### src/rtl/uart_rx_if.sv
// Signal bundle between the UART receiver (master) and the consumer/line side (slave).
interface uart_rx_if #(
    parameter int DATA_WIDTH = 8
);
    logic                  RX_IN;
    logic                  PAR_EN;
    logic                  PAR_TYP;
    logic [DATA_WIDTH-1:0] P_DATA;
    logic                  DATA_VALID;
    logic                  PAR_ERR;
    logic                  STP_ERR;
    logic                  Busy;

    modport master (
        input  RX_IN, PAR_EN, PAR_TYP,
        output P_DATA, DATA_VALID, PAR_ERR, STP_ERR, Busy
    );

    modport slave (
        output RX_IN, PAR_EN, PAR_TYP,
        input  P_DATA, DATA_VALID, PAR_ERR, STP_ERR, Busy
    );
endinterface

### src/rtl/uart_rx.sv
// UART receiver: 2-flop line synchroniser, OVERSAMPLE clocks per bit with a 3-sample
// majority vote mid-bit, optional even/odd parity, one stop bit, one-cycle result pulses.
module uart_rx #(
    parameter int OVERSAMPLE = 8,
    parameter int DATA_WIDTH = 8
) (
    input  logic      CLK,
    input  logic      RST,
    uart_rx_if.master bus
);
    localparam int CNT_W = $clog2(OVERSAMPLE);
    localparam int BIT_W = (DATA_WIDTH > 1) ? $clog2(DATA_WIDTH) : 1;
    localparam int M     = OVERSAMPLE / 2;

    localparam logic [CNT_W-1:0] SMP_0    = CNT_W'(M - 1);
    localparam logic [CNT_W-1:0] SMP_1    = CNT_W'(M);
    localparam logic [CNT_W-1:0] SMP_2    = CNT_W'(M + 1);
    localparam logic [CNT_W-1:0] VOTE_AT  = CNT_W'(M + 2);
    localparam logic [CNT_W-1:0] BIT_END  = CNT_W'(OVERSAMPLE - 1);
    localparam logic [BIT_W-1:0] LAST_BIT = BIT_W'(DATA_WIDTH - 1);

    localparam logic [2:0] IDLE   = 3'd0;
    localparam logic [2:0] START  = 3'd1;
    localparam logic [2:0] DATA   = 3'd2;
    localparam logic [2:0] PARITY = 3'd3;
    localparam logic [2:0] STOP   = 3'd4;

    function automatic logic maj3(input logic [2:0] s);
        return (s[0] & s[1]) | (s[0] & s[2]) | (s[1] & s[2]);
    endfunction

    function automatic logic exp_parity(input logic [DATA_WIDTH-1:0] d, input logic odd);
        return (^d) ^ odd;
    endfunction

    logic                  rx_meta_p0;
    logic                  rx_s;
    logic [2:0]            smp_p1;
    logic                  vote;
    logic [2:0]            state;
    logic [CNT_W-1:0]      edge_cnt;
    logic [BIT_W-1:0]      bit_cnt;
    logic                  par_en_l;
    logic                  par_typ_l;
    logic                  par_bad;
    logic [DATA_WIDTH-1:0] shreg;
    logic [DATA_WIDTH-1:0] p_data_q;
    logic                  dv_q;
    logic                  perr_q;
    logic                  serr_q;

    // Stage p0: bring the asynchronous line into the CLK domain
    always_ff @(posedge CLK or posedge RST) begin
        if (RST) begin
            rx_meta_p0 <= 1'b1;
            rx_s       <= 1'b1;
        end else begin
            rx_meta_p0 <= bus.RX_IN;
            rx_s       <= rx_meta_p0;
        end
    end

    // Stage p1: capture the three mid-bit samples; the vote is stable from VOTE_AT
    always_ff @(posedge CLK) begin
        if (state != IDLE) begin
            if (edge_cnt == SMP_0) smp_p1[0] <= rx_s;
            if (edge_cnt == SMP_1) smp_p1[1] <= rx_s;
            if (edge_cnt == SMP_2) smp_p1[2] <= rx_s;
        end
    end

    assign vote = maj3(smp_p1);

    always_ff @(posedge CLK) begin
        if (state == DATA && edge_cnt == VOTE_AT) begin
            shreg <= {vote, shreg[DATA_WIDTH-1:1]};
        end
    end

    // Stage p2: frame sequencing and registered result pulses
    always_ff @(posedge CLK or posedge RST) begin
        if (RST) begin
            state     <= IDLE;
            edge_cnt  <= '0;
            bit_cnt   <= '0;
            par_en_l  <= 1'b0;
            par_typ_l <= 1'b0;
            par_bad   <= 1'b0;
            p_data_q  <= '0;
            dv_q      <= 1'b0;
            perr_q    <= 1'b0;
            serr_q    <= 1'b0;
        end else begin
            dv_q   <= 1'b0;
            perr_q <= 1'b0;
            serr_q <= 1'b0;

            // The IDLE cycle that first sees the line low is sample 0 of the start bit
            if (state == IDLE) begin
                edge_cnt <= rx_s ? '0 : CNT_W'(1);
            end else if (edge_cnt == BIT_END) begin
                edge_cnt <= '0;
            end else begin
                edge_cnt <= edge_cnt + CNT_W'(1);
            end

            case (state)
                IDLE: begin
                    if (!rx_s) begin
                        state     <= START;
                        bit_cnt   <= '0;
                        par_bad   <= 1'b0;
                        par_en_l  <= bus.PAR_EN;
                        par_typ_l <= bus.PAR_TYP;
                    end
                end
                START: begin
                    if (edge_cnt == VOTE_AT && vote) begin
                        state    <= IDLE;
                        edge_cnt <= '0;
                    end else if (edge_cnt == BIT_END) begin
                        state <= DATA;
                    end
                end
                DATA: begin
                    if (edge_cnt == BIT_END) begin
                        if (bit_cnt == LAST_BIT) begin
                            bit_cnt <= '0;
                            state   <= par_en_l ? PARITY : STOP;
                        end else begin
                            bit_cnt <= bit_cnt + BIT_W'(1);
                        end
                    end
                end
                PARITY: begin
                    if (edge_cnt == VOTE_AT) par_bad <= (vote != exp_parity(shreg, par_typ_l));
                    if (edge_cnt == BIT_END) state <= STOP;
                end
                STOP: begin
                    // Leave at the vote point so a back-to-back start bit is not missed
                    if (edge_cnt == VOTE_AT) begin
                        state    <= IDLE;
                        edge_cnt <= '0;
                        dv_q     <= vote & ~par_bad;
                        perr_q   <= par_bad;
                        serr_q   <= ~vote;
                        if (vote && !par_bad) p_data_q <= shreg;
                    end
                end
                default: begin
                    state    <= IDLE;
                    edge_cnt <= '0;
                end
            endcase
        end
    end

    assign bus.P_DATA     = p_data_q;
    assign bus.DATA_VALID = dv_q;
    assign bus.PAR_ERR    = perr_q;
    assign bus.STP_ERR    = serr_q;
    assign bus.Busy       = (state != IDLE);
endmodule

### src/flat_wrapper.sv
// flat-port wrapper written by rule: the top's interface ports become plain ports
module uart_rx_flat 
#(
    parameter int OVERSAMPLE = 8,
    parameter int DATA_WIDTH = 8
)
  (CLK, RST, bus_RX_IN, bus_PAR_EN, bus_PAR_TYP, bus_P_DATA, bus_DATA_VALID, bus_PAR_ERR, bus_STP_ERR, bus_Busy);
  uart_rx_if #(.DATA_WIDTH(DATA_WIDTH)) bus_i ();
  input  logic CLK;
  input  logic RST;
  input wire logic [$bits(bus_i.RX_IN)-1:0] bus_RX_IN;
  input wire logic [$bits(bus_i.PAR_EN)-1:0] bus_PAR_EN;
  input wire logic [$bits(bus_i.PAR_TYP)-1:0] bus_PAR_TYP;
  output wire logic [$bits(bus_i.P_DATA)-1:0] bus_P_DATA;
  output wire logic [$bits(bus_i.DATA_VALID)-1:0] bus_DATA_VALID;
  output wire logic [$bits(bus_i.PAR_ERR)-1:0] bus_PAR_ERR;
  output wire logic [$bits(bus_i.STP_ERR)-1:0] bus_STP_ERR;
  output wire logic [$bits(bus_i.Busy)-1:0] bus_Busy;
  assign bus_i.RX_IN = bus_RX_IN;
  assign bus_i.PAR_EN = bus_PAR_EN;
  assign bus_i.PAR_TYP = bus_PAR_TYP;
  assign bus_P_DATA = bus_i.P_DATA;
  assign bus_DATA_VALID = bus_i.DATA_VALID;
  assign bus_PAR_ERR = bus_i.PAR_ERR;
  assign bus_STP_ERR = bus_i.STP_ERR;
  assign bus_Busy = bus_i.Busy;
  uart_rx #(.OVERSAMPLE(OVERSAMPLE), .DATA_WIDTH(DATA_WIDTH)) u_core (.CLK(CLK), .RST(RST), .bus(bus_i));
endmodule
### config.mk
export PLATFORM = asap7
export DESIGN_NAME = uart_rx_flat
export DESIGN_NICKNAME = d
export VERILOG_FILES = /design/src/rtl/uart_rx_if.sv /design/src/rtl/uart_rx.sv /design/src/flat_wrapper.sv
export SDC_FILE = /design/constraint.sdc
export NUM_CORES = 1
export LEC_CHECK = 0
export ABC_AREA = 1
export BUFFER_PORTS_ARGS = -buffer_cell BUFx2_ASAP7_75t_R
export CORE_ASPECT_RATIO = 1.5
export CORE_MARGIN = 2.5
export CORE_UTILIZATION = 45
export CORNER = WC
export CTS_BUF_LIST = BUFx4_ASAP7_75t_R
export DETAILED_ROUTE_END_ITERATION = 16
export HOLD_SLACK_MARGIN = 8.0
export PLACE_DENSITY = 0.69
export SYNTH_ARGS = -nofsm -noshare
export SYNTH_HDL_FRONTEND = slang
export SYNTH_SLANG_ARGS = --single-unit
### constraint.sdc
# times in ps, capacitances in fF
create_clock -name CLK -period 381 [get_ports CLK]
set_clock_uncertainty 5 [all_clocks]
set_input_delay 114.3 -clock CLK [delete_from_list [all_inputs] [get_ports CLK]]
set_output_delay 114.3 -clock CLK [all_outputs]
set_load 5 [all_outputs]
Yosys cells after proc, flatten, opt, wreduce, memory -nomap -nowiden:

Index checks and enable logic that the tools add are counted.

* input port bits: 5
* word-level logic and storage cells: 92
* output and inout bits: 12
* register bits: 36

* mux-type cells: 28
* bitwise logic cells: 10
* add/sub/neg operators: 2
* reductions and logical operators: 18
* equality and inequality tests: 18

Operator list (count)
* 2-to-1 mux 3 bit: 15
* == test 3 bit, second input constant: 6
* one-hot mux 3 bit (5 select lines): 1
* == test 3 x 2 -> 1 bit, second input constant: 3
* 2-to-1 mux 1 bit: 9
* one-hot mux 3 bit (3 select lines): 1
* AND reduction 3 bit: 3
* AND reduction 2 bit: 4
* XOR reduction 8 bit: 1
* adder 3 x 1 -> 3 bit, second input constant: 2
* inequality test 2 x 1 -> 1 bit, second input constant: 3
* inequality test 2 bit, second input constant: 3
* one-hot mux 3 bit (2 select lines): 1
* AND reduction 6 bit: 1
* bitwise AND 1 bit: 4
* nonzero test 2 bit: 2
* == test 3 x 1 -> 1 bit, second input constant: 1
* logical AND 1 bit: 3
* logical NOT 3 bit: 1
* inequality test 3 x 1 -> 1 bit, second input constant: 1
* inverter 1 bit: 3
* nonzero test 3 bit: 1
* OR reduction 3 bit: 1
* bitwise OR 1 bit: 2
* other kinds (4): 4

Longest topological paths before layout:

* depth after elaboration: 6
* depth in mapped cells: 8
* depth with buffers taken out: 8

Worst setup path before layout:

OpenSTA, ideal clock, no wires.

* path type: reg2reg
* start point: reg u_core.state[0]
* end point: reg u_core.smp_p1[2]
* library setup time: 28.5 ps
* clock period less this slack: 384.7 ps
* path slack: -3.7 ps
* stages on the path, launching flop included: 7
* data required time: 347.5 ps
* path buffers: 0
* arrival: 351.2 ps
* cell sequence: DFFASRHQNx1 > AND2x2 > NAND2x2 > NAND2x1 > OR3x1 > NAND2x1 > OA21x2

* word-level cells in the longest chain between the ends: 2

RTL lines
* from (decl): line uart_rx.sv:40 `logic [2:0] state;`
* from (signal assigned): line uart_rx.sv:129 `state <= par_en_l ? PARITY : STOP;`
* nonzero test 3 bit
* net bus_Busy: line flat_wrapper.sv:18 `output wire logic [$bits(bus_i.Busy)-1:0] bus_Busy;`
* AND reduction 2 bit (no source line)
* to (signal assigned): line uart_rx.sv:68 `if (edge_cnt == SMP_2) smp_p1[2] <= rx_s;`
* to (decl): line uart_rx.sv:38 `logic [2:0] smp_p1;`

The timed path passes the listed nets, and every way through them passes these cells.
A chain may end at the register's enable or synchronous reset.

Worst setup path after layout:

* start point: reg u_core.state[0]
* end point: out bus_Busy

* word-level cells in the longest chain between the ends: 1

RTL lines
* nonzero test 3 bit: line uart_rx.sv:162 `assign bus.Busy = (state != IDLE);`
* to (decl): line flat_wrapper.sv:18

Every way passes these cells.

==> reports/results.ini <==
[status]
outcome=finished with violations
violations=setup timing

[worst_setup_path]
timing.rr.end=u_core.state[1]$_DFFE_PP0P_
endpoint_kind=output port
slowest_delay_ps=104
startpoint_type=register
path_buf_inv=1
crit_chain=AND2x4 > NAND2x2 > BUFx6f
reg2reg_depth=7
crit_family=flip-flops
ff2ff_setup_slack_ps=-10
arrival_ps=279
crit_slowest_cell=DFFASRHQNx1
regToRegStartpoint=u_core.state[0]$_DFFE_PP0P_
worst-setup-path-type=reg2out
crit_fanout=2
worstPathRequired_ps=262

[drt]
drtIter0Drc=10
route.vias.total=1806
ant_nets=0
totalWireLength_um=468
route.detailed.drc=0
via_per_inst=5.41
wl_per_cell_um=1.40
firstDrtPassIters=2

[worst_hold_path]
min-delay-path-class=in2reg
hold_depth=1
min_to=u_core.rx_meta_p0$_DFF_PP1_
hp-start=bus_RX_IN

[sta]
drv_slew=0
fin_crit_sh_pct=104
hold_viol=0
slew_headroom_pct=60.0
rsz0062_at_grt=yes
worst_pin_slew_ps=128
max_freq_mhz=2510
layout_min_cycle_time_ps=398
fin_ws_ps=-17.1
setup_tns_ps=-33.3
holdWs_ps=24.9
setup_violations=3

[placement]
gp_congestion=0.495
place.detailed.hpwl_um=369
io_buffers=16
pre_cts_slack_ps=-1.07

[global_route]
grt_pass1_vias=1680
grt-ovfl-total=0
grt_use_total_pct=3.50
grt_pass1_wl_um=743
grt_max_degree=17

[power]
ir_drop_mv=2.82
power_density_mw_per_mm2=14000
leakage_nw=366

[cts]
cts_tree=done
cts_hold_buffers=0
cts_buffer_depth=2
cts-buffers-inserted=5
clockRootBuffer=BUFx4
cts.reportedPaths.clkPinSlew_ps=34
cts_sinks=36
htreeDepth=2
clock_latency_ps=81

[synthesis]
seq_area_frac_synth_pct=46.6
yosysWarningCount=1
synth_seq_cells=36
netlist_instances=193
syn_area_sq_um=27.2
avgSynthCellArea_sq_um=0.141
ys_types=29

[floorplanning]
coreArea_sq_um=57.5
die_h_um=14.5
die-area_sq_um=165
start_util_pct=47.3
ios=17
die_width_um=11.4
num_rows=34

[cells_and_area]
syn_to_final_growth_pct=27.0
final_common_cell=BUFx2
num_antenna_cells=0
layout_common_cells=BUFx2, INVx1, DFFASRHQNx1, TIEHIx1, AO21x1
finalNetCount=270
drive_gt1_share_pct=34.2

[job]
maxCapViolCount=0

[stage by stage]
stage          power (mW)  util (%)  cell area [sq um]  cells
6_report            0.485      60.1               34.6    334
4_1_cts             0.481      59.1               34.0    332
3_3_place_gp        0.419      57.0               32.8    320
5_1_grt             0.506      60.1               34.6    334
2_1_floorplan       0.373         -               28.3    217
3_5_place_dp        0.422      57.0               32.8    320
[synth_stat cells]
master	number	area, sq um
DFFASRHQNx1	25	9.48
AOI21x1	4	0.467
XNOR2x2	2	0.321
BUFx6f	1	0.146
AND2x4	1	0.146
OR3x1	4	0.350
INVx1	25	1.09
NAND2x2	1	0.146
AND4x1	1	0.102
AO21x2	2	0.204
NOR2x1	18	1.57
OAI21x1	16	1.87
DFFHQNx1	11	3.21
AND3x1	7	0.612
NAND2x1	19	1.66
INVx2	5	0.292
BUFx3	1	0.0875
OA22x2	1	0.146
BUFx2	1	0.0729
TIEHIx1	1	0.0437
AND3x4	1	0.204
AO21x1	24	2.10
OR2x2	1	0.0875
XOR2x2	9	1.44
AND2x2	5	0.437
AND3x2	1	0.102
NAND3x2	1	0.292
OA21x2	4	0.408
MAJx2	1	0.131
[final cells by class]
class / count / area (sq um)
flip-flops and latches: 36 / 12.7
clock inverters: 3 / 0.219
well taps: 68 / 1.98
inverters: 30 / 1.39
multi-input cells: 124 / 13.4
fillers: 313 / 22.9
repair buffers: 43 / 3.27
clock buffers: 5 / 0.510
tie cells: 25 / 1.09
[worst register-to-register path: stages, from the launching register on]
cell and delay, ps:
DFFASRHQNx1 104, BUFx2 54, AND3x4 53, INVx1 20
OA21x2 49, AND2x2 39, NAND2x1 20, OAI21x1 21
[power breakdown]
| part | internal (mW) | leakage, nW | switching (mW) |
|---|---|---|---|
| combinational | 0.140 | 268 | 0.152 |
| sequential | 0.120 | 87.0 | 0.0209 |
| clock | 0.0210 | 11.4 | 0.0308 |
[flip-flops by register name (all words and copies together), names as in the netlist, 3 cells and up]
signal             count
u_core.bus.P_DATA      8
u_core.smp_p1          3
u_core.edge_cnt        3
u_core.bit_cnt         3
u_core.state           3
u_core.shreg           8
[layer usage]
| layer | GRT usage (%) | wire [um] |
|---|---|---|
| M2 | 6.17 | 164 |
| M5 | 1.10 | 9 |
| M4 | 1.40 | 29 |
| M6 | 0 | 0 |
| M7 | 0 | 0 |
| M3 | 8.11 | 264 |
[timing repair]
item                       CTS  global route
setup buffers                4             1
cloned                       0             1
pin swaps                    1             4
hold endpoints to repair     0             0
resized for setup            7             5
setup endpoints to repair    3            12
[cells by family after synthesis]
logic type               count (synthesis)  share of synthesized area (%)
AND/OR/NAND/NOR                         60                           21.0
AO/OA/AOI/OAI                           51                           19.1
flip-flops                              36                           46.6
buffers and inverters                   33                           6.21
XOR/XNOR                                11                           6.48
adder cells (fa/ha/maj)                  1                          0.482
other                                    1                          0.161
[worst max path at each step]
stage	from	end	depth (start not counted)
after floorplan	u_core.state[2]$_DFFE_PP0P_	u_core.bus.P_DATA[3]$_DFFE_PP0P_	7
after global routing	u_core.state[0]$_DFFE_PP0P_	bus_Busy	3
after global placement	u_core.edge_cnt[1]$_DFF_PP0_	u_core.state[1]$_DFFE_PP0P_	8
after CTS	u_core.state[0]$_DFFE_PP0P_	bus_Busy	3
after detailed placement	u_core.edge_cnt[1]$_DFF_PP0_	u_core.state[1]$_DFFE_PP0P_	8
final	u_core.state[0]$_DFFE_PP0P_	bus_Busy	3
No activity file was read; power rests on OpenSTA's default activity.
